Note: the PDK is modified. The flow below ran on IHP SG13G2 with a modified .lib file, in which the cells' delays, pin capacitances and power were randomly rescaled. The results are therefore not those of the original IHP SG13G2. The other PDK files (.lef, .gds, wire RC) are unchanged.

**src/rtl/bytes2bits_stream_ctrl.sv**
```systemverilog
// -----------------------------------------------------------------------------
// bytes2bits_stream_ctrl
//   Sequencer around the bytes2bits packer for ByteDecode-style unpacking.
//   Collects N_BYTES bytes, packs them LSB-first (byte k -> word[8k+:8]), then
//   emits the packed word as C = N_BYTES*8/D fields of D bits, field 0 first,
//   over a valid/ready handshake. Repeats for N_BLOCKS blocks per start_i and
//   pulses done_o once after the last field of the job.
//
// Optional feature macro: B2B_CTRL_PREFETCH_EN
//   Defined     : a second N_BYTES buffer collects the next block during EMIT,
//                 giving a zero-bubble block switch when it is already full.
//   Not defined : single buffer; byte_ready_o is low throughout EMIT.
//
// Ports
//   clk_i         in   1   clock, rising edge
//   rst_i         in   1   synchronous active-high reset
//   start_i       in   1   begin a job (honoured only in IDLE)
//   byte_valid_i  in   1   byte_i is valid
//   byte_i        in   8   input byte
//   byte_ready_o  out  1   controller accepts byte_i this cycle
//   coef_valid_o  out  1   coef_o is valid
//   coef_o        out  D   current field
//   coef_ready_i  in   1   downstream accepts coef_o
//   busy_o        out  1   high in every state except IDLE
//   done_o        out  1   one-cycle pulse at job end
// -----------------------------------------------------------------------------

// Byte-vector to bit-vector packer: byte k lands at bit_vec[8k+:8].
module bytes2bits #(
  parameter int N_BYTES = 4
) (
  input  logic [N_BYTES-1:0][7:0] byte_vec,
  output logic [N_BYTES*8-1:0]    bit_vec
);
  // Packed-array layout already places element k at bits [8k+:8].
  assign bit_vec = byte_vec;
endmodule

module bytes2bits_stream_ctrl #(
  parameter int N_BYTES  = 4,
  parameter int D        = 4,
  parameter int N_BLOCKS = 2
) (
  input  logic         clk_i,
  input  logic         rst_i,
  input  logic         start_i,
  input  logic         byte_valid_i,
  input  logic [7:0]   byte_i,
  output logic         byte_ready_o,
  output logic         coef_valid_o,
  output logic [D-1:0] coef_o,
  input  logic         coef_ready_i,
  output logic         busy_o,
  output logic         done_o
);

  localparam int W     = N_BYTES * 8;
  localparam int C     = W / D;
  localparam int CNT_W = (N_BYTES  > 1) ? $clog2(N_BYTES)  : 1;
  localparam int FLD_W = (C        > 1) ? $clog2(C)        : 1;
  localparam int BLK_W = (N_BLOCKS > 1) ? $clog2(N_BLOCKS) : 1;

  if ((N_BYTES * 8) % D != 0) begin : g_bad_d
    $error("bytes2bits_stream_ctrl: N_BYTES*8 (%0d) is not a multiple of D (%0d)", W, D);
  end
  if (N_BLOCKS < 1) begin : g_bad_blocks
    $error("bytes2bits_stream_ctrl: N_BLOCKS must be >= 1");
  end

  typedef enum logic [1:0] {IDLE, LOAD, EMIT, DONE} state_e;

  state_e state_q, state_d;

  logic [N_BYTES-1:0][7:0] byte_buf_q;
  logic [N_BYTES-1:0][7:0] load_buf;
  logic [N_BYTES-1:0][7:0] b2b_in;
  logic [W-1:0]            packed_word;
  logic [W-1:0]            word_q;
  logic [CNT_W-1:0]        byte_cnt_q;
  logic [FLD_W-1:0]        field_cnt_q;
  logic [BLK_W-1:0]        block_cnt_q;

  logic byte_take, coef_take;
  logic last_byte, last_field, last_block;

  assign last_byte  = (byte_cnt_q  == CNT_W'(N_BYTES - 1));
  assign last_field = (field_cnt_q == FLD_W'(C - 1));
  assign last_block = (block_cnt_q == BLK_W'(N_BLOCKS - 1));

`ifdef B2B_CTRL_PREFETCH_EN
  logic [N_BYTES-1:0][7:0] pf_buf_q;
  logic [N_BYTES-1:0][7:0] pf_load_buf;
  logic [CNT_W-1:0]        pf_cnt_q;
  logic                    pf_full_q;
  logic                    pf_complete;

  // Prefetch only while there is room and the job still has another block.
  assign byte_ready_o = (state_q == LOAD) ||
                        ((state_q == EMIT) && !pf_full_q && !last_block);

  // Next block is ready either from earlier cycles or by the byte taken now.
  assign pf_complete = pf_full_q ||
                       ((state_q == EMIT) && byte_take && (pf_cnt_q == CNT_W'(N_BYTES - 1)));

  always_comb begin
    pf_load_buf           = pf_buf_q;
    pf_load_buf[pf_cnt_q] = byte_i;
  end

  assign b2b_in = (state_q == EMIT) ? pf_load_buf : load_buf;
`else
  assign byte_ready_o = (state_q == LOAD);
  assign b2b_in       = load_buf;
`endif

  assign coef_valid_o = (state_q == EMIT);
  assign busy_o       = (state_q != IDLE);
  assign done_o       = (state_q == DONE);
  assign byte_take    = byte_valid_i && byte_ready_o;
  assign coef_take    = coef_valid_o && coef_ready_i;

  // Field select comes only from registers, so coef_o is stable during stalls.
  assign coef_o = coef_valid_o ? word_q[int'(field_cnt_q) * D +: D] : '0;

  // Byte buffer with the incoming byte merged into its slot, so the word can
  // be captured in the same cycle the final byte is accepted.
  always_comb begin
    load_buf             = byte_buf_q;
    load_buf[byte_cnt_q] = byte_i;
  end

  bytes2bits #(.N_BYTES(N_BYTES)) u_b2b (
    .byte_vec (b2b_in),
    .bit_vec  (packed_word)
  );

  // ---------------------------------------------------------------------------
  // Next-state logic
  // ---------------------------------------------------------------------------
  always_comb begin
    // NOTE: default assignment first so no path leaves state_d unassigned,
    // which would otherwise infer a latch.
    state_d = state_q;
    unique case (state_q)
      IDLE: if (start_i) state_d = LOAD;
      LOAD: if (byte_take && last_byte) state_d = EMIT;
      EMIT: begin
        if (coef_take && last_field) begin
          if (last_block) begin
            state_d = DONE;
          end else begin
`ifdef B2B_CTRL_PREFETCH_EN
            state_d = pf_complete ? EMIT : LOAD;
`else
            state_d = LOAD;
`endif
          end
        end
      end
      DONE: state_d = IDLE;
      default: state_d = IDLE;
    endcase
  end

  // NOTE: sequential state uses non-blocking assignments so every register
  // samples the pre-edge values regardless of block ordering.
  always_ff @(posedge clk_i) begin
    if (rst_i) state_q <= IDLE;
    else       state_q <= state_d;
  end

  // NOTE: the byte buffers are not reset; every slot is rewritten before the
  // packed word is captured, and clearing the counters discards partial data.
  always_ff @(posedge clk_i) begin
    if (byte_take && (state_q == LOAD)) byte_buf_q <= load_buf;
`ifdef B2B_CTRL_PREFETCH_EN
    if (byte_take && (state_q == EMIT)) pf_buf_q <= pf_load_buf;
    // Bytes prefetched but not yet a full block move to the main buffer.
    if ((state_q == EMIT) && coef_take && last_field && !last_block && !pf_complete)
      byte_buf_q <= pf_load_buf;
`endif
  end

  // ---------------------------------------------------------------------------
  // Counters and word register
  // ---------------------------------------------------------------------------
  always_ff @(posedge clk_i) begin
    if (rst_i) begin
      byte_cnt_q  <= '0;
      field_cnt_q <= '0;
      block_cnt_q <= '0;
      word_q      <= '0;
`ifdef B2B_CTRL_PREFETCH_EN
      pf_cnt_q    <= '0;
      pf_full_q   <= 1'b0;
`endif
    end else begin
      unique case (state_q)
        IDLE: begin
          if (start_i) begin
            byte_cnt_q  <= '0;
            field_cnt_q <= '0;
            block_cnt_q <= '0;
          end
        end
        LOAD: begin
          if (byte_take) begin
            if (last_byte) begin
              byte_cnt_q  <= '0;
              field_cnt_q <= '0;
              word_q      <= packed_word;
            end else begin
              byte_cnt_q <= byte_cnt_q + 1'b1;
            end
          end
        end
        EMIT: begin
`ifdef B2B_CTRL_PREFETCH_EN
          if (byte_take) begin
            if (pf_cnt_q == CNT_W'(N_BYTES - 1)) begin
              pf_cnt_q  <= '0;
              pf_full_q <= 1'b1;
            end else begin
              pf_cnt_q <= pf_cnt_q + 1'b1;
            end
          end
`endif
          if (coef_take) begin
            if (last_field) begin
              field_cnt_q <= '0;
              block_cnt_q <= last_block ? '0 : block_cnt_q + 1'b1;
`ifdef B2B_CTRL_PREFETCH_EN
              if (!last_block) begin
                pf_cnt_q  <= '0;
                pf_full_q <= 1'b0;
                if (pf_complete) word_q     <= packed_word;
                else             byte_cnt_q <= pf_cnt_q + CNT_W'(byte_take);
              end
`endif
            end else begin
              field_cnt_q <= field_cnt_q + 1'b1;
            end
          end
        end
        DONE: begin
        end
        default: begin
        end
      endcase
    end
  end

endmodule
```
**config.mk**
```make
export PLATFORM = ihp-sg13g2
export DESIGN_NAME = bytes2bits_stream_ctrl
export DESIGN_NICKNAME = d
export VERILOG_FILES = /design/src/rtl/bytes2bits_stream_ctrl.sv
export SDC_FILE = /design/constraint.sdc
export NUM_CORES = 1
export LEC_CHECK = 0
export BUFFER_PORTS_ARGS = -buffer_cell sg13g2_buf_2
export CORE_ASPECT_RATIO = 0.7
export CORE_MARGIN = 20
export CORE_UTILIZATION = 45
export DETAILED_ROUTE_END_ITERATION = 10
export LIB_FILES = /design/modified/sg13g2_stdcell_typ_1p20V_25C.lib
export PLACE_DENSITY = 0.74
export SLEW_MARGIN = 15
export SYNTH_ARGS = -nofsm -noshare
export SYNTH_HDL_FRONTEND = slang
export SYNTH_SLANG_ARGS = --single-unit
```
**constraint.sdc**
```tcl
create_clock -name clk_i -period 1.3 [get_ports clk_i]
set_clock_uncertainty 0.05 [all_clocks]
set_input_delay 0.065 -clock clk_i [delete_from_list [all_inputs] [get_ports clk_i]]
set_output_delay 0.065 -clock clk_i [all_outputs]
set_load 0.05 [all_outputs]
```
**ihp-sg13g2_excerpts/config.mk**
```make
# From ihp-sg13g2/config.mk (excerpt)
# A value set with ?= is a default, which the design's own settings replace.
export DONT_USE_CELLS += \
sg13g2_lgcp_1 \
sg13g2_sighold \
sg13g2_slgcp_1 \
sg13g2_dfrbp_2
export IO_PLACER_V ?= Metal2
export IO_PLACER_H ?= Metal3
export MIN_ROUTING_LAYER    ?= Metal2
export MAX_ROUTING_LAYER    ?= Metal5
```
**ihp-sg13g2_excerpts/tech.lef**
```lef
# From ihp-sg13g2/lef/sg13g2_tech.lef (excerpt)
LAYER Metal2
  TYPE ROUTING ;
  DIRECTION VERTICAL ;
  PITCH 0.48 ;
  WIDTH 0.20 ;
END Metal2
LAYER Metal3
  TYPE ROUTING ;
  DIRECTION HORIZONTAL ;
  PITCH 0.42 ;
  WIDTH 0.20 ;
END Metal3
LAYER Metal4
  TYPE ROUTING ;
  DIRECTION VERTICAL ;
  PITCH 0.48 ;
  WIDTH 0.20 ;
END Metal4
LAYER Metal5
  TYPE ROUTING ;
  DIRECTION HORIZONTAL ;
  PITCH 0.42 ;
  WIDTH 0.20 ;
END Metal5
# From ihp-sg13g2/lef/sg13g2_stdcell.lef (excerpt)
SITE CoreSite
  CLASS CORE ;
  SIZE 0.48 BY 3.78 ;
END CoreSite
```
**ihp-sg13g2_excerpts/setRC.tcl**
```tcl
# From ihp-sg13g2/setRC.tcl (excerpt)
# kohm/um and pF/um, for estimates until the routed wires are extracted.
set_layer_rc -layer Metal2 -resistance 2.53519E-03 -capacitance 1.69121E-04
set_layer_rc -layer Metal3 -resistance 1.54329E-03 -capacitance 1.82832E-04
set_layer_rc -layer Metal4 -resistance 6.31424E-04 -capacitance 1.66454E-04
set_layer_rc -layer Metal5 -resistance 6.84051E-04 -capacitance 8.57431E-05
set_wire_rc -signal -resistance 2.07259E-03 -capacitance 1.73072E-04
set_wire_rc -clock -resistance 2.48603E-03 -capacitance 1.44812E-04
```
**ihp-sg13g2_excerpts/modified/cells.lib**
```liberty
/* modified .lib: these are not the original PDK's values */
/* An excerpt, not the whole library; the values are the modified ones that the flow read. Cells:
   for some kinds of gate, the type with the most total area after synthesis of run 1. Some cells of
   the worst setup path after layout of run 1 are included. Delay tables are given for some arcs of
   that path, cut to the rows and columns near its slews and loads. Of an arc's conditions, only
   those that set its delay on the path are kept. Further tables are examples, with their first few
   index points only. Other cells, attributes and tables are omitted. */
/* /design/modified/sg13g2_stdcell_typ_1p20V_25C.lib (modified) */
library (sg13g2_stdcell_typ_1p20V_25C) {
  delay_model : table_lookup;
  capacitive_load_unit (1,pf);
  leakage_power_unit : "1pW";
  time_unit : "1ns";
  voltage_unit : "1V";
  nom_voltage : 1.2;
  power_lut_template (POWER_7x7ds1) {
    variable_1 : input_transition_time;
    variable_2 : total_output_net_capacitance;
  }
  lu_table_template (TIMING_DELAY_7x7ds1) {
    variable_1 : input_net_transition;
    variable_2 : total_output_net_capacitance;
  }
  power_lut_template (passive_POWER_7x1ds1) {
    variable_1 : input_transition_time;
  }
  cell (sg13g2_a21oi_2) {
    area : 14.5152;
    cell_leakage_power : 565.497;
    pin (Y) {
      direction : "output";
      function : "!((A1*A2)+B1)";
      max_capacitance : 0.6;
      internal_power () {
        related_pin : "B1";
        rise_power (POWER_7x7ds1) {
          index_1 ("0.0186, 0.0966");
          index_2 ("0.001, 0.0468, 0.078");
          values ( \
            "0.00824175, 0.0101378, 0.00998326", \
            "0.00821627, 0.00931769, 0.00921947" \
          );
        }
      }
    }
    pin (A1) {
      direction : "input";
      capacitance : 0.005348;
      rise_capacitance : 0.00529746;
      fall_capacitance : 0.00539852;
    }
    pin (A2) {
      direction : "input";
      capacitance : 0.00559386;
      rise_capacitance : 0.00567765;
      fall_capacitance : 0.00551006;
    }
    pin (B1) {
      direction : "input";
      capacitance : 0.0051889;
      rise_capacitance : 0.00531912;
      fall_capacitance : 0.00505868;
    }
  }
  cell (sg13g2_a22oi_1) {
    area : 10.8486;
    pin (Y) {
      direction : "output";
      function : "!((A1*A2)+(B1*B2))";
      max_capacitance : 0.3;
      timing () {
        related_pin : "A2";
        timing_sense : negative_unate;
        timing_type : combinational;
        when : "(A1 * B1)";
        cell_rise (TIMING_DELAY_7x7ds1) {
          index_1 ("0.0186, 0.0966");
          index_2 ("0.001, 0.0234");
          values ( \
            "0.0564801, 0.176796", \
            "0.0841222, 0.207875" \
          );
        }
      }
    }
    pin (A1) {
      direction : "input";
      capacitance : 0.00285532;
      rise_capacitance : 0.00283412;
      fall_capacitance : 0.00287652;
    }
    pin (A2) {
      direction : "input";
      capacitance : 0.00284803;
      rise_capacitance : 0.0028953;
      fall_capacitance : 0.00280078;
    }
    pin (B1) {
      direction : "input";
      capacitance : 0.00279484;
      rise_capacitance : 0.00292105;
      fall_capacitance : 0.00266864;
    }
    pin (B2) {
      direction : "input";
      capacitance : 0.00277416;
      rise_capacitance : 0.00283249;
      fall_capacitance : 0.00271584;
    }
  }
  cell (sg13g2_and2_1) {
    area : 9.072;
    cell_leakage_power : 203.663;
    pin (X) {
      direction : "output";
      function : "(A*B)";
      max_capacitance : 0.3;
      timing () {
        related_pin : "A";
        timing_sense : positive_unate;
        timing_type : combinational;
        cell_rise (TIMING_DELAY_7x7ds1) {
          index_1 ("0.0186, 0.0966, 0.174");
          index_2 ("0.001, 0.0234");
          values ( \
            "0.0563529, 0.11482", \
            "0.0837141, 0.143008", \
            "0.101669, 0.161666" \
          );
        }
      }
    }
    pin (A) {
      direction : "input";
      capacitance : 0.00251713;
      rise_capacitance : 0.00251893;
      fall_capacitance : 0.00251533;
    }
    pin (B) {
      direction : "input";
      capacitance : 0.00251076;
      rise_capacitance : 0.0025636;
      fall_capacitance : 0.00245791;
    }
  }
  cell (sg13g2_buf_2) {
    area : 9.072;
    pin (X) {
      direction : "output";
      function : "A";
      max_capacitance : 0.6;
      timing () {
        related_pin : "A";
        timing_sense : positive_unate;
        timing_type : combinational;
        cell_fall (TIMING_DELAY_7x7ds1) {
          index_1 ("0.0186, 0.0966");
          index_2 ("0.001, 0.0468, 0.078, 0.1296");
          values ( \
            "0.0500591, 0.100506, 0.129319, 0.176452", \
            "0.0798095, 0.131322, 0.160205, 0.207309" \
          );
        }
      }
    }
    pin (A) {
      direction : "input";
      capacitance : 0.00199064;
      rise_capacitance : 0.00202388;
      fall_capacitance : 0.0019574;
    }
  }
  cell (sg13g2_buf_8) {
    area : 23.5872;
    cell_leakage_power : 1115.23;
    pin (X) {
      direction : "output";
      function : "A";
      max_capacitance : 2.4;
    }
    pin (A) {
      direction : "input";
      capacitance : 0.00650999;
      rise_capacitance : 0.00661873;
      fall_capacitance : 0.00640127;
    }
  }
  cell (sg13g2_dfrbpq_1) {
    area : 48.9888;
    cell_leakage_power : 888.298;
    pin (Q) {
      direction : "output";
      function : "IQ";
      max_capacitance : 0.3;
      timing () {
        related_pin : "CLK";
        timing_sense : non_unate;
        timing_type : rising_edge;
        cell_rise (TIMING_DELAY_7x7ds1) {
          index_1 ("0.0186, 0.0966, 0.174");
          index_2 ("0.0234, 0.039, 0.0648, 0.108");
          values ( \
            "0.11964, 0.143031, 0.181841, 0.246393", \
            "0.140239, 0.163692, 0.202309, 0.266904", \
            "0.154035, 0.177482, 0.216093, 0.280668" \
          );
        }
      }
    }
    pin (CLK) {
      direction : "input";
      capacitance : 0.00204956;
      rise_capacitance : 0.00219732;
      fall_capacitance : 0.00187718;
      internal_power () {
        rise_power (passive_POWER_7x1ds1) {
          index_1 ("0.0186, 0.0966");
          values ( \
            "0.0149132, 0.0143917" \
          );
        }
      }
    }
    pin (D) {
      direction : "input";
      capacitance : 0.00105052;
      rise_capacitance : 0.00104305;
      fall_capacitance : 0.00105799;
    }
    pin (RESET_B) {
      direction : "input";
      capacitance : 0.00376413;
      rise_capacitance : 0.00377148;
      fall_capacitance : 0.003758;
    }
    ff (IQ,IQN) {
      clear : "RESET_B'";
      clocked_on : "CLK";
      next_state : "D";
    }
  }
  cell (sg13g2_inv_1) {
    area : 5.4432;
    cell_leakage_power : 84.4243;
    pin (Y) {
      direction : "output";
      function : "!(A)";
      max_capacitance : 0.3;
      timing () {
        related_pin : "A";
        timing_sense : negative_unate;
        timing_type : combinational;
        cell_fall (TIMING_DELAY_7x7ds1) {
          index_1 ("0.0186, 0.0966, 0.174");
          index_2 ("0.001, 0.0234, 0.039");
          values ( \
            "0.0137198, 0.0497823, 0.0735595", \
            "0.0273821, 0.0813165, 0.107283", \
            "0.0347807, 0.104808, 0.135359" \
          );
        }
      }
    }
    pin (A) {
      direction : "input";
      capacitance : 0.00220794;
      rise_capacitance : 0.00224778;
      fall_capacitance : 0.0021681;
    }
  }
  cell (sg13g2_mux2_1) {
    area : 18.144;
    cell_leakage_power : 546.873;
    pin (X) {
      direction : "output";
      function : "(!S*A0)+(S*A1)";
      max_capacitance : 0.3;
      internal_power () {
        related_pin : "S";
        rise_power (POWER_7x7ds1) {
          index_1 ("0.0186, 0.0966");
          index_2 ("0.001, 0.0234, 0.039");
          values ( \
            "0.0125259, 0.0130512, 0.0130891", \
            "0.0123999, 0.0128985, 0.0129791" \
          );
        }
      }
    }
    pin (A0) {
      direction : "input";
      capacitance : 0.00272494;
      rise_capacitance : 0.00276655;
      fall_capacitance : 0.00268332;
    }
    pin (A1) {
      direction : "input";
      capacitance : 0.00282692;
      rise_capacitance : 0.00286836;
      fall_capacitance : 0.00278547;
    }
    pin (S) {
      direction : "input";
      capacitance : 0.0049493;
      rise_capacitance : 0.00499466;
      fall_capacitance : 0.00490395;
    }
  }
  cell (sg13g2_mux4_1) {
    area : 38.1024;
    pin (X) {
      direction : "output";
      function : "(A0*(!S0*!S1))+(A1*(S0*!S1))+(A2*(!S0*S1))+(A3*(S0*S1))";
      max_capacitance : 0.3;
      timing () {
        related_pin : "S0";
        timing_sense : negative_unate;
        timing_type : combinational;
        when : "(A2 * !A3 * S1)";
        cell_fall (TIMING_DELAY_7x7ds1) {
          index_1 ("0.0186, 0.0966, 0.174");
          index_2 ("0.001, 0.0234");
          values ( \
            "0.185093, 0.26199", \
            "0.222707, 0.299469", \
            "0.246701, 0.32338" \
          );
        }
      }
    }
    pin (A0) {
      direction : "input";
      capacitance : 0.00272675;
      rise_capacitance : 0.00276936;
      fall_capacitance : 0.00268414;
    }
    pin (A1) {
      direction : "input";
      capacitance : 0.00270455;
      rise_capacitance : 0.00274454;
      fall_capacitance : 0.00266456;
    }
    pin (A2) {
      direction : "input";
      capacitance : 0.00272543;
      rise_capacitance : 0.00276634;
      fall_capacitance : 0.00268451;
    }
    pin (A3) {
      direction : "input";
      capacitance : 0.00278595;
      rise_capacitance : 0.00282572;
      fall_capacitance : 0.00274618;
    }
    pin (S0) {
      direction : "input";
      capacitance : 0.0080838;
      rise_capacitance : 0.00963405;
      fall_capacitance : 0.00653356;
    }
    pin (S1) {
      direction : "input";
      capacitance : 0.00491769;
      rise_capacitance : 0.00497183;
      fall_capacitance : 0.00486354;
    }
  }
  cell (sg13g2_nand2_1) {
    area : 7.2576;
    cell_leakage_power : 131.618;
    pin (Y) {
      direction : "output";
      function : "!(A*B)";
      max_capacitance : 0.3;
      timing () {
        related_pin : "A";
        timing_sense : negative_unate;
        timing_type : combinational;
        cell_rise (TIMING_DELAY_7x7ds1) {
          index_1 ("0.0186, 0.0966");
          index_2 ("0.001, 0.0234, 0.039");
          values ( \
            "0.0204462, 0.0781743, 0.117086", \
            "0.039335, 0.116562, 0.156862" \
          );
        }
      }
    }
    pin (A) {
      direction : "input";
      capacitance : 0.00236646;
      rise_capacitance : 0.00240066;
      fall_capacitance : 0.00233226;
    }
    pin (B) {
      direction : "input";
      capacitance : 0.00244206;
      rise_capacitance : 0.00253874;
      fall_capacitance : 0.00234536;
    }
  }
  cell (sg13g2_nor2b_1) {
    area : 9.072;
    cell_leakage_power : 207.11;
    pin (Y) {
      direction : "output";
      function : "!(A+!B_N)";
      max_capacitance : 0.3;
      timing () {
        related_pin : "A";
        timing_sense : negative_unate;
        timing_type : combinational;
        cell_rise (TIMING_DELAY_7x7ds1) {
          index_1 ("0.0186, 0.0966");
          index_2 ("0.001, 0.0234, 0.039");
          values ( \
            "0.0264915, 0.126066, 0.193692", \
            "0.0436906, 0.15252, 0.220232" \
          );
        }
      }
    }
    pin (A) {
      direction : "input";
      capacitance : 0.0020172;
      rise_capacitance : 0.00206819;
      fall_capacitance : 0.00196621;
    }
    pin (B_N) {
      direction : "input";
      capacitance : 0.00156349;
      rise_capacitance : 0.00158433;
      fall_capacitance : 0.00154266;
    }
  }
  cell (sg13g2_o21ai_1) {
    area : 9.072;
    cell_leakage_power : 219.087;
    pin (Y) {
      direction : "output";
      function : "!((A1+A2)*B1)";
      max_capacitance : 0.3;
      timing () {
        related_pin : "A1";
        timing_sense : negative_unate;
        timing_type : combinational;
        cell_rise (TIMING_DELAY_7x7ds1) {
          index_1 ("0.0186, 0.0966, 0.174");
          index_2 ("0.001, 0.0234");
          values ( \
            "0.0427786, 0.143121", \
            "0.0610229, 0.16386", \
            "0.0728858, 0.18161" \
          );
        }
      }
    }
    pin (A1) {
      direction : "input";
      capacitance : 0.00242752;
      rise_capacitance : 0.00249421;
      fall_capacitance : 0.00236082;
    }
    pin (A2) {
      direction : "input";
      capacitance : 0.00240523;
      rise_capacitance : 0.00253983;
      fall_capacitance : 0.00227064;
    }
    pin (B1) {
      direction : "input";
      capacitance : 0.00231093;
      rise_capacitance : 0.00237573;
      fall_capacitance : 0.00224614;
    }
  }
  cell (sg13g2_or2_1) {
    area : 9.072;
    cell_leakage_power : 178.087;
    pin (X) {
      direction : "output";
      function : "(A+B)";
      max_capacitance : 0.3;
      timing () {
        related_pin : "A";
        timing_sense : positive_unate;
        timing_type : combinational;
        cell_rise (TIMING_DELAY_7x7ds1) {
          index_1 ("0.0186, 0.0966");
          index_2 ("0.001, 0.0234, 0.039");
          values ( \
            "0.0394567, 0.0856387, 0.116042", \
            "0.0654713, 0.11202, 0.14246" \
          );
        }
      }
    }
    pin (A) {
      direction : "input";
      capacitance : 0.00190094;
      rise_capacitance : 0.00189366;
      fall_capacitance : 0.00190821;
    }
    pin (B) {
      direction : "input";
      capacitance : 0.00176878;
      rise_capacitance : 0.0018087;
      fall_capacitance : 0.00172886;
    }
  }
  cell (sg13g2_tiehi) {
    area : 7.2576;
    cell_leakage_power : 132.971;
    pin (L_HI) {
      direction : "output";
      function : "1";
    }
  }
}
```
(results with the modified .lib)
# == Word level (Yosys, flattened, before mapping) ==
# Index checks and enable logic that the tools add are counted.
# classes
addsub,3
order_cmp,2
n_eq_ne,12
shift,1
muxes,24
reduce_logical,16
# ops
operator,count
32-bit bitwise mux,1
32-bit by 6-bit indexed part select with 4-bit output,1
8-bit demux with 2-bit select,1
3-bit 2-to-1 mux,5
2-bit 2-to-1 mux,7
"2-bit by 1-bit != test with 1-bit output, second input constant",6
3-bit one-hot mux with 3 select lines,1
3-bit AND reduction,3
8-bit 2-to-1 mux,1
2-bit one-hot mux with 4 select lines,1
"2-bit == test, second input constant",3
1-bit logical AND,6
2-bit nonzero test,3
5-bit AND reduction,1
1-bit 2-to-1 mux,4
4-bit 2-to-1 mux,1
2-bit one-hot mux with 2 select lines,1
4-bit AND reduction,1
"3-bit by 1-bit adder with 3-bit output, second input constant",1
"3-bit == test, second input constant",1
"2-bit by 3-bit < comparator with 1-bit output, second input constant",1
3-bit nonzero test,1
"2-bit by 1-bit adder with 2-bit output, second input constant",1
"2-bit by 1-bit == test with 1-bit output, second input constant",1
5 further kinds,5
# word_totals
regBits,72
out_inout_bits,8
wordCells,67

# == Logic depth before layout (Yosys ltp) ==
# Gate-level depths: netlist of run 1.
# logic_depth
word_depth,5
mapped_depth,7
depth_no_buf,4

# == Modules after synthesis ==
# Synthesis of run 1 repeated with hierarchy kept, for this count alone.
# hier_totals
hier_cells,382
area_unflattened_um2,7094.2
# modules_own_cells
module,instances,cells_per_inst,area_per_inst_um2,seq_area_each_um2
bytes2bits_stream_ctrl,1,350,6861.9,3527.2
bytes2bits,1,32,232.2,0.0

# == Worst setup path after synthesis of run 1 ==
# OpenSTA, ideal clock, no wires.
# synth_path
path_type,register to register
startpoint,register state_q[0]
endpoint,register field_cnt_q[2]
setup_ns,0.067
arrival_time_ns,0.676
required_ns,1.183
setup_slack_ns,0.507
path_stages_with_launch,6
synth_period_minus_slack_ns,0.793
cell_sequence,dfrbpq_1 -> buf_8 -> nor2b_1 -> and2_1 -> a221oi_1 -> nor3_1
# synth_between
elab_chain_cells,4
word_cells_on_any_way,12
# synth_rtl
item,line_no,rtl
"start, declared",72,"state_e state_q, state_d;"
"start signal, assigned",169,else state_q <= state_d;
2-bit by 1-bit == test with 1-bit output *,112,assign byte_ready_o = (state_q == LOAD);
net byte_ready_o,49,"output logic byte_ready_o,"
1-bit logical AND,119,assign byte_take = byte_valid_i && byte_ready_o;
2-bit by 1-bit != test with 1-bit output (no line),-,
5-bit AND reduction (no line),-,
"end signal, assigned",241,field_cnt_q <= field_cnt_q + 1'b1;
"end, declared",80,logic [FLD_W-1:0] field_cnt_q;
# The timed path passes the listed nets; every way through them passes the cells marked *.
# A chain may end at the register's enable or synchronous reset.

# == Worst setup path after layout of run 1 ==
# layout_path
startpoint,register field_cnt_q[0]
endpoint,output coef_o[3]
# layout_between
elab_chain_cells,2
# layout_rtl
item,line_no,rtl
32-bit by 6-bit indexed part select with 4-bit output,123,assign coef_o = coef_valid_o ? word_q[int'(field_cnt_q) * D +: D] : '0;
4-bit 2-to-1 mux,123,
"end, declared",51,"output logic [D-1:0] coef_o,"
# No other way between the ends.

# == The excerpt's cells in the synthesized netlist of run 1 ==
# synth_cells_by_type
cell,count,area_um2
dfrbpq_1,64,3135.3
mux2_1,25,453.6
a21oi_2,31,450.0
nand2_1,57,413.7
mux4_1,8,304.8
buf_8,10,235.9
a22oi_1,7,75.9
nor2b_1,7,63.5
o21ai_1,7,63.5
and2_1,6,54.4
inv_1,7,38.1
or2_1,3,27.2
tiehi,1,7.3
other types (17),51,566.1
all cells,284,5889.3

# == Cell delays on the worst setup path of the routed design of run 1 ==
# Loads are pin plus wire capacitance. Wire resistance can move a delay away from a plain table lookup.
# layout_path_start
path_type,register to output
launch_clock_arrival_ns,0.2350
# layout_arcs
cell,arc,edges,input_wire_delay_ns,in_slew_ns,fanout,output_load_pF,cell_delay_ns,t_out_ns
dfrbpq_1,CLK -> Q,rise -> rise,0.0000,0.0220,6,0.0631,0.1791,0.4141
buf_1,A -> X,rise -> rise,0.0000,0.1402,8,0.0495,0.1917,0.6058
mux4_1,S0 -> X,rise -> fall,0.0008,0.1694,1,0.0042,0.2561,0.8627
a22oi_1,A2 -> Y,fall -> rise,0.0000,0.0406,1,0.0043,0.0822,0.9449
inv_1,A -> Y,rise -> fall,0.0000,0.0730,1,0.0031,0.0277,0.9726
buf_2,A -> X,fall -> fall,0.0000,0.0179,1,0.0530,0.1053,1.0780
# layout_path_end
arrival_time_ns,1.0788
required_ns,1.1850
setup_slack_ns,0.1062

(results with the modified .lib)
==> flow_metrics.env, run 1 <==
export IMPL_setup_violations=0
export IMPL_ys_seq_elements=64
export IMPL_firstDrtPassIters=4
export IMPL_drcViolationCount=0
export IMPL_synth_area_mm2=0.005890
export IMPL_cts_buffers=17
export IMPL_fin_cells=398
export IMPL_initial_utilization=0.4762
export IMPL_vias=2213
export IMPL_die_height_um=135.7
export IMPL_violations="fanout limit"
export IMPL_cpPeakStageDelay_ns=0.26
export IMPL_grt_pass1_vias=2496
export IMPL_cp_required_ns=1.19
export IMPL_metal2_usage=0.1293
export IMPL_grt_ovfl_total=0
export IMPL_path_max_fanout=8
export IMPL_holdPathStages=5
export IMPL_layout_setup_ws_ns=0.1062
export IMPL_synth_cell_types=30
export IMPL_cp_slowest_cell="mux4_1"
export IMPL_synthXorXnorAreaFrac=0
export IMPL_irDropWorstVdd_mv=11.49
export IMPL_dieWidth_um=176.7
export IMPL_hold_viol_final=0
export IMPL_setup_worst_path_end_class="output pin"
export IMPL_portBuffers=20
export IMPL_maxCapViolCount=0
export IMPL_maxSlewHeadroom=0.8740
export IMPL_gp_congestion=0.4761
export IMPL_rows=24
export IMPL_vias_per_cell=5.560
export IMPL_cts_root_buffer="buf_4"
export IMPL_clk_pin_slew_ns=0.02
export IMPL_track_usage=0.05661
export IMPL_post_dp_hpwl_um=7078
export IMPL_place_inst=370
export IMPL_core_area_mm2=0.01237
export IMPL_fin_crit_sh=0.9183
export IMPL_finalSetupTns_ns=0
export IMPL_cts_htree_levels=4
export IMPL_hold_end="byte_cnt_q[0]"
export IMPL_p_per_area_mw_per_mm2=846.0
export IMPL_dr_first_iter_drc_count=78
export IMPL_cts_resized=0
export IMPL_antenna_cells=0
export IMPL_slew_viol_final=0
export IMPL_startpoint_type="flip-flop"
export IMPL_reg2reg_slack_ns=0.34
export IMPL_dp_slack_ns=0.3541
export IMPL_worstMarginPinSlew_ns=0.3159
export IMPL_crit_type="flip-flop to output pin"
export IMPL_antenna_left=0
export IMPL_cts_tree="done"
export IMPL_synthMuxAreaShare=0.1288
export IMPL_holdCritStartpoint="byte_valid_i"
export IMPL_status="finished, violations left"
export IMPL_multi_input_area_mm2=0.002297
export IMPL_synth_ff_type="dfrbpq_1"
export IMPL_crit_arrival_ns=1.08
export IMPL_period_minus_slack_ns=1.194
export IMPL_drive_above_1_share=0.2085
export IMPL_power_leakage_nw=839.1
export IMPL_avgRoutedWirePerCell_um=22.92
export IMPL_synthCells=284
export IMPL_r2r_end="byte_buf_q[20]"
export IMPL_tap_cells=0
export IMPL_grt_max_degree=17
export IMPL_timing_rr_start="byte_cnt_q[0]"
export IMPL_synthToLayoutAreaGrowth_pct=16.67
export IMPL_die_area_mm2=0.02399
export IMPL_fin_nets=413
export IMPL_clk_path_buf_depth=2
export IMPL_wirelength_um=9121
export IMPL_synthSimpleGateAreaFrac=0.1442
export IMPL_cts_sinks=64
export IMPL_whs_ns=0.01438
export IMPL_metal4_usage=0
export IMPL_rr_worst_depth=4
export IMPL_yosysWarningCount=1
export IMPL_antenna_found_initial=0
export IMPL_yosysSeqAreaShare=0.5324
export IMPL_clock_latency_ns=0.24
export IMPL_grt_pass1_wl_um=15010
export IMPL_ioPinCount=21
export IMPL_register_area_mm2=0.003135
export IMPL_use_metal3=0.1006
export IMPL_path_cells="buf_1 -> mux4_1 -> a22oi_1 -> inv_1 -> buf_2"
export IMPL_rsz0062_at_grt="false"
export IMPL_syn_avg_cell_area_um2=20.74
export IMPL_drv_fanout=1
export IMPL_final_area_mm2=0.006871
export IMPL_hold_class="input port to flip-flop"
export IMPL_fmax_mhz=837.6
export IMPL_grt_busiest_layer="Metal2"
export IMPL_placed_cell_area_mm2=0.006300
export IMPL_synth_comb_area_leader="simple AND/OR/NAND/NOR gates"
export IMPL_n_fill_cell=658
export IMPL_postCtsSetupRepairBufs=0
export IMPL_synth_compound_area_frac=0.1170
flip-flops by register name, summed over array words and instances (netlist names):
name,flops
block_cnt_q,1
byte_buf_q,24
state_q,2
byte_cnt_q,2
field_cnt_q,3
word_q,32
cells in the mapped netlist, types with 2 or more instances:
library cell,instances,area [µm²]
a22oi_1,7,75.94
and2_1,6,54.43
o21ai_1,7,63.50
buf_1,4,29.03
inv_1,7,38.10
nor2b_1,7,63.50
dfrbpq_1,64,3135
a21oi_1,8,72.58
nor2_1,4,29.03
buf_4,6,87.09
mux2_1,25,453.6
nand2_1,57,413.7
nor3_1,2,18.14
nand2b_1,2,18.14
mux4_1,8,304.8
nand3_1,5,45.36
nand2_2,11,119.8
buf_8,10,235.9
a21oi_2,31,450.0
or2_1,3,27.22
repair_timing:
item	CTS	global route
endpoints found under the setup margin	0	0
hold endpoints to repair	39	0
hold buffers	11	0
stage by stage:
| stage | total power, W | utilization |
|---|---|---|
| 4_1_cts | 0.005839 | 0.5556 |
| 2_1_floorplan | 0.004112 | - |
| 3_5_place_dp | 0.004176 | 0.5094 |
| 5_1_grt | 0.005952 | 0.5556 |
| 6_report | 0.005813 | 0.5556 |
| 3_3_place_gp | 0.004167 | 0.5094 |
layout by cell type, fill, tap and decap left out, drive strengths merged, types with 2 or more instances in the layout:
| master | count |
|---|---|
| inv | 7 |
| buf | 62 |
| mux4 | 8 |
| nor2b | 7 |
| dfrbpq | 64 |
| or2 | 4 |
| o21ai | 7 |
| tiehi | 64 |
| mux2 | 25 |
| nand3 | 5 |
| nor3 | 2 |
| nand2 | 68 |
| nand2b | 3 |
| nor2 | 5 |
| and2 | 6 |
| a21oi | 39 |
| dlygate4sd3 | 11 |
| a22oi | 7 |
critical path: cells and delay by family, from the launching register on:
family / cells / cell delay, ns
buffers and inverters: 3 / 0.33
AO/OA/AOI/OAI: 1 / 0.08
flip-flops: 1 / 0.18
multiplexers: 1 / 0.26
metal layers:
metal | part of all wire | wire (µm)
Metal3 | 0.49 | 4496
Metal2 | 0.50 | 4536
Metal5 | 0 | 0
Metal4 | 0.0096 | 88
report_power, final:
group          internal, W  switching, W
Clock              0.00119      0.000443
Sequential         0.00387     0.0000533
Combinational     0.000161     0.0000904
layout make-up:
class                      instances  area share
inverter                           7    0.005545
clock buffer                      17     0.05704
timing repair buffer              56     0.07922
tie                               64     0.06760
sequential                        64      0.4563
multi-input combinational        190      0.3343
how the worst max path moves through the flow:
stage              startpoint              to  slack, ns  cells past startpoint
3_3_place_gp   field_cnt_q[0]       coef_o[3]       0.37                      5
4_1_cts        field_cnt_q[0]       coef_o[3]       0.10                      5
2_1_floorplan      state_q[0]  field_cnt_q[2]       0.51                      5
3_5_place_dp   field_cnt_q[0]       coef_o[3]       0.35                      5
5_1_grt        field_cnt_q[0]       coef_o[3]       0.05                      5
6_report       field_cnt_q[0]       coef_o[3]       0.11                      5
logic make-up after synthesis:
kind of cell,count (synthesis)
multiplexers,33
AO/OA/AOI/OAI,55
AND/OR/NAND/NOR,102
buffers and inverters,29
flip-flops,64
other,1
Power figures use the tool's default switching activity.
==> run 2, diff against run 1 <==
Settings changed: PLACE_DENSITY 0.74 to 0.66.
Clock period 1.3 ns to 1.11 ns, I/O delays scaled along.
(results with the modified .lib)
==> run 2 against run 1 <==
Effect of this change:
- the flow still finishes with violations (fanout limit)
- largest power group unchanged
- power rose by 17%
- critical endpoint is now coef_o[1]
- worst hold slack improved by 0.11 ns
- sequential power up 17%
- global-route usage is 0.13 points lower
==> flow_metrics.env, run 2 (synthesized netlist as in run 1, its figures left out) <==
export IMPL_startpoint_type="flip-flop"
export IMPL_clk_pin_slew_ns=0.02
export IMPL_firstDrtPassIters=4
export IMPL_drv_fanout=1
export IMPL_die_area_mm2=0.02399
export IMPL_crit_type="flip-flop to output pin"
export IMPL_largest_register_ffs=32
export IMPL_mostFrequentLayoutCells="tiehi (64), dfrbpq_1 (63), nand2_1 (57)"
export IMPL_path_max_fanout=8
export IMPL_period_minus_slack_ns=1.023
export IMPL_n_fill_cell=658
export IMPL_fin_nets=415
export IMPL_power_frac_clock=0.280
export IMPL_rows=24
export IMPL_grt_pass1_wl_um=14460
export IMPL_post_dp_hpwl_um=6764
export IMPL_holdPathStages=2
export IMPL_grt_pass1_vias=2338
export IMPL_postCtsSetupRepairBufs=0
export IMPL_avgRoutedWirePerCell_um=22.48
export IMPL_cts_root_buffer="buf_4"
export IMPL_violations="fanout limit"
export IMPL_antenna_cells=0
export IMPL_tap_cells=0
export IMPL_vias=2146
export IMPL_timing_rr_start="state_q[0]"
export IMPL_r2r_end="byte_buf_q[13]"
export IMPL_p_per_area_mw_per_mm2=985.1
export IMPL_utilization=0.5585
export IMPL_grt_ovfl_total=0
export IMPL_fmax_mhz=977.9
export IMPL_synthToLayoutAreaGrowth_pct=17.28
export IMPL_comb_power_share=0.044
export IMPL_setup_violations=0
export IMPL_dieWidth_um=176.7
export IMPL_status="finished, violations left"
export IMPL_worstMarginPinSlew_ns=0.2580
export IMPL_cts_htree_levels=4
export IMPL_drive_above_1_share=0.2150
export IMPL_fin_crit_sh=0.9212
export IMPL_drcViolationCount=0
export IMPL_maxCapViolCount=0
export IMPL_wirelength_um=8993
export IMPL_finalSetupTns_ns=0
export IMPL_reg_top3="word_q x32, byte_buf_q x24, field_cnt_q x3"
export IMPL_dr_first_iter_drc_count=97
export IMPL_maxSlewHeadroom=0.8971
export IMPL_antenna_left=0
export IMPL_clock_latency_ns=0.23
export IMPL_slew_viol_final=0
export IMPL_cts_sinks=64
export IMPL_rr_worst_depth=4
export IMPL_sw_frac_of_total=0.1000
export IMPL_reg2reg_slack_ns=0.29
export IMPL_hold_class="flip-flop to flip-flop"
export IMPL_initial_utilization=0.4762
export IMPL_holdCritStartpoint="byte_buf_q[11]"
export IMPL_core_area_mm2=0.01237
export IMPL_switchingPower_w=0.0006807
export IMPL_rsz0062_at_grt="false"
export IMPL_irDropWorstVdd_mv=5.630
export IMPL_gp_congestion=0.4778
export IMPL_setup_worst_path_end_class="output pin"
export IMPL_vias_per_cell=5.365
export IMPL_crit_arrival_ns=0.92
export IMPL_antenna_found_initial=0
export IMPL_finalPower_w=0.006804
export IMPL_p_int_w=0.006123
export IMPL_hold_end="word_q[11]"
export IMPL_grt_max_degree=17
export IMPL_track_usage=0.05527
export IMPL_hold_viol_final=0
export IMPL_power_frac_seq=0.676
export IMPL_portBuffers=20
export IMPL_clk_path_buf_depth=2
export IMPL_cts_tree="done"
export IMPL_power_leakage_nw=831.6
export IMPL_cts_buffers=17
export IMPL_top_register="word_q"
export IMPL_cp_required_ns=1.00
export IMPL_die_height_um=135.7
export IMPL_final_common_cell="tiehi"
export IMPL_ioPinCount=21
run 2: cell count changes in the layout (fill, tap and decap cells not counted):
cell / before / now
nor2b_2: 0 / 1
dlygate4sd3_1: 11 / 12
nor2b_1: 7 / 6
dfrbpq_1: 64 / 63
buf_4: 1 / 2
dfrbpq_2: 0 / 1
run 2: metrics by stage:
step | hold WS (ns) | setup WS, ns | area [µm²] | cells
6_report | 0.1281 | 0.08744 | 6907 | 400
5_1_grt | 0.1331 | 0.02296 | 6907 | 400
4_1_cts | 0.1275 | 0.004828 | 6900 | 400
3_5_place_dp | 0.1247 | 0.2288 | 6307 | 371
3_3_place_gp | 0.1237 | 0.2616 | 6307 | 371
2_1_floorplan | 0.07835 | 0.3175 | 6347 | 347
run 2: how the worst max path moves through the flow:
| stage | start | end | slack, ns | cells past startpoint |
|---|---|---|---|---|
| after floorplan | state_q[0] | field_cnt_q[2] | 0.32 | 5 |
| after global placement | field_cnt_q[0] | coef_o[3] | 0.26 | 5 |
| after detailed placement | field_cnt_q[0] | coef_o[1] | 0.23 | 5 |
| after CTS | field_cnt_q[0] | coef_o[1] | 0.005 | 5 |
| after global routing | field_cnt_q[0] | coef_o[3] | 0.02 | 5 |
| final | field_cnt_q[0] | coef_o[1] | 0.09 | 5 |
run 2: critical path, stage by stage (launching register included):
cell and delay, ns:
dfrbpq_2 0.14, buf_4 0.12, mux4_1 0.22, a22oi_1 0.08
inv_1 0.03, buf_2 0.11
run 2: power by group through the flow:
stage               registers, W  logic, W  clock network (W)
finish                   0.00460  0.000298            0.00191
global route             0.00461  0.000326            0.00202
CTS                      0.00460  0.000297            0.00195
detailed placement       0.00463  0.000262                  0
global placement         0.00463  0.000253                  0
floorplan                0.00460  0.000213                  0
run 2: layout make-up:
cell class | instances | area [µm²] | area share
Clock buffer | 17 | 391.9 | 0.05674
Inverter | 7 | 38.10 | 0.005516
Multi-Input combinational cell | 190 | 2301 | 0.3331
Sequential cell | 64 | 3137 | 0.4542
Tie cell | 64 | 464.5 | 0.06724
Timing Repair Buffer | 58 | 575.2 | 0.08327
run 2: what timing repair did:
action | CTS | global route
pin swaps | 0 | 0
setup endpoints to repair | 2 | 4
gates resized for setup | 1 | 3
hold buffers | 12 | 0
endpoints found under the hold margin | 39 | 0
run 2: metal layers:
layer	share of wire	vias to the layer above	wire [µm]	GRT usage
Metal3	0.51	5	4572	0.1001
Metal1	-	1199	-	-
Metal4	0.0052	0	47	0
Metal5	0	-	0	0
Metal2	0.49	942	4373	0.1236
==> run 3, diff against run 2 <==
Settings changed: CORE_MARGIN 20 to 25.
Clock period 1.11 ns to 1.35 ns, I/O delays scaled along.
(results with the modified .lib)
==> run 3 against run 2 <==
Effect of this change:
- the run still ends with fanout limit unresolved
- count of clock-buffer cells in the layout unchanged
- flip-flop and latch count unchanged
- die area increased by 13%
- largest cell class unchanged
- final cell count decreased by 0.50%
- design area decreased by 0.42%
- critical path type unchanged
- critical path depth unchanged
==> flow_metrics.env, run 3 (synthesized netlist as in run 1, its figures left out) <==
export IMPL_gp_congestion=0.4553
export IMPL_path_max_fanout=6
export IMPL_cts_htree_levels=4
export IMPL_slew_viol_final=0
export IMPL_drive_above_1_share=0.2060
export IMPL_maxSlewHeadroom=0.9016
export IMPL_hold_viol_final=0
export IMPL_grt_ovfl_total=0
export IMPL_core_area_mm2=0.01232
export IMPL_dieWidth_um=186.7
export IMPL_cts_resized=0
export IMPL_tap_cells=0
export IMPL_clk_path_buf_depth=2
export IMPL_cts_buffers=17
export IMPL_portBuffers=20
export IMPL_initial_utilization=0.4779
export IMPL_dr_first_iter_drc_count=74
export IMPL_vias_per_cell=5.317
export IMPL_fin_nets=413
export IMPL_dp_slack_ns=0.4414
export IMPL_hold_class="flip-flop to flip-flop"
export IMPL_period_minus_slack_ns=1.140
export IMPL_reg_top3="word_q x32, byte_buf_q x24, field_cnt_q x3"
export IMPL_cts_hold_buffers=12
export IMPL_drcViolationCount=0
export IMPL_maxCapViolCount=0
export IMPL_layout_setup_ws_ns=0.2105
export IMPL_power_leakage_nw=826.8
export IMPL_cts_root_buffer="buf_4"
export IMPL_mostFrequentLayoutCells="dfrbpq_1 (64), tiehi (64), nand2_1 (57)"
export IMPL_startpoint_type="flip-flop"
export IMPL_clock_latency_ns=0.24
export IMPL_setup_worst_path_end_class="output pin"
export IMPL_top_register="word_q"
export IMPL_fmax_mhz=877.6
export IMPL_cts_tree="done"
export IMPL_violations="fanout limit"
export IMPL_postCtsSetupRepairBufs=0
export IMPL_antenna_left=0
export IMPL_status="finished, violations left"
export IMPL_firstDrtPassIters=4
export IMPL_finalSetupTns_ns=0
export IMPL_synthToLayoutAreaGrowth_pct=16.79
export IMPL_crit_type="flip-flop to output pin"
export IMPL_avgRoutedWirePerCell_um=23.06
export IMPL_track_usage=0.04876
export IMPL_clk_pin_slew_ns=0.02
export IMPL_rsz0062_at_grt="false"
export IMPL_antenna_cells=0
export IMPL_die_area_mm2=0.02721
export IMPL_grt_max_degree=17
export IMPL_grt_pass1_vias=2333
export IMPL_irDropWorstVdd_mv=13.05
export IMPL_worstMarginPinSlew_ns=0.2468
export IMPL_largest_register_ffs=32
export IMPL_crit_arrival_ns=1.02
export IMPL_cp_required_ns=1.23
export IMPL_antenna_found_initial=0
export IMPL_drv_fanout=1
export IMPL_grt_pass1_wl_um=14690
export IMPL_whs_ns=0.1295
export IMPL_die_height_um=145.7
export IMPL_setup_violations=0
export IMPL_p_per_area_mw_per_mm2=814.9
export IMPL_fin_crit_sh=0.8441
export IMPL_ioPinCount=21
export IMPL_vias=2116
export IMPL_cts_sinks=64
export IMPL_rows=24
export IMPL_post_dp_hpwl_um=6965
export IMPL_wirelength_um=9176
## run 3: cell types whose count changed in the layout (fill, tap and decap cells not counted), sizes merged
cell,previous run,this run
buf,63,61
## run 3: path summary, 6_finish.rpt
path | start | end | slack (ns) | depth (start not counted)
worst max-delay path | field_cnt_q[0] | coef_o[1] | 0.21 | 5
worst min-delay path | byte_buf_q[11] | word_q[11] | 0.13 | 2
worst max register to register | state_q[1] | word_q[16] | 0.44 | 7
worst min register to register | byte_buf_q[11] | word_q[11] | 0.13 | 2
## run 3: layout make-up
type | count | area, µm²
multi-input cells | 190 | 2297
repair buffers | 56 | 551.6
inverters | 7 | 38.10
tie cells | 64 | 464.5
fillers | 666 | 5445
flip-flops and latches | 64 | 3135
clock buffers | 17 | 391.9
## run 3: metrics by stage
step	utilization	instances	cell area, µm²	power (W)
3_3_place_gp	0.5105	369	6291	0.004013
6_report	0.5582	398	6878	0.005605
4_1_cts	0.5582	398	6878	0.005634
3_5_place_dp	0.5105	369	6291	0.004019
5_1_grt	0.5582	398	6878	0.005747
2_1_floorplan	-	347	6347	0.003960
## run 3: critical path: stages (launching register included)
cell and delay, ns:
dfrbpq_1 0.17, buf_1 0.16, mux4_1 0.25, a22oi_1 0.08, inv_1 0.03, buf_2 0.11
## run 3: where the power goes
part           switching [W]  internal (W)
registers          0.0000512       0.00373
logic              0.0000851      0.000157
clock network       0.000435       0.00115
total               0.000571       0.00503
## run 3: layer usage
metal	GRT usage	vias up	wire length [µm]
Metal1	-	1190	-
Metal3	0.09492	18	4767
Metal4	0	0	66
Metal2	0.1000	908	4342
Metal5	0	-	0
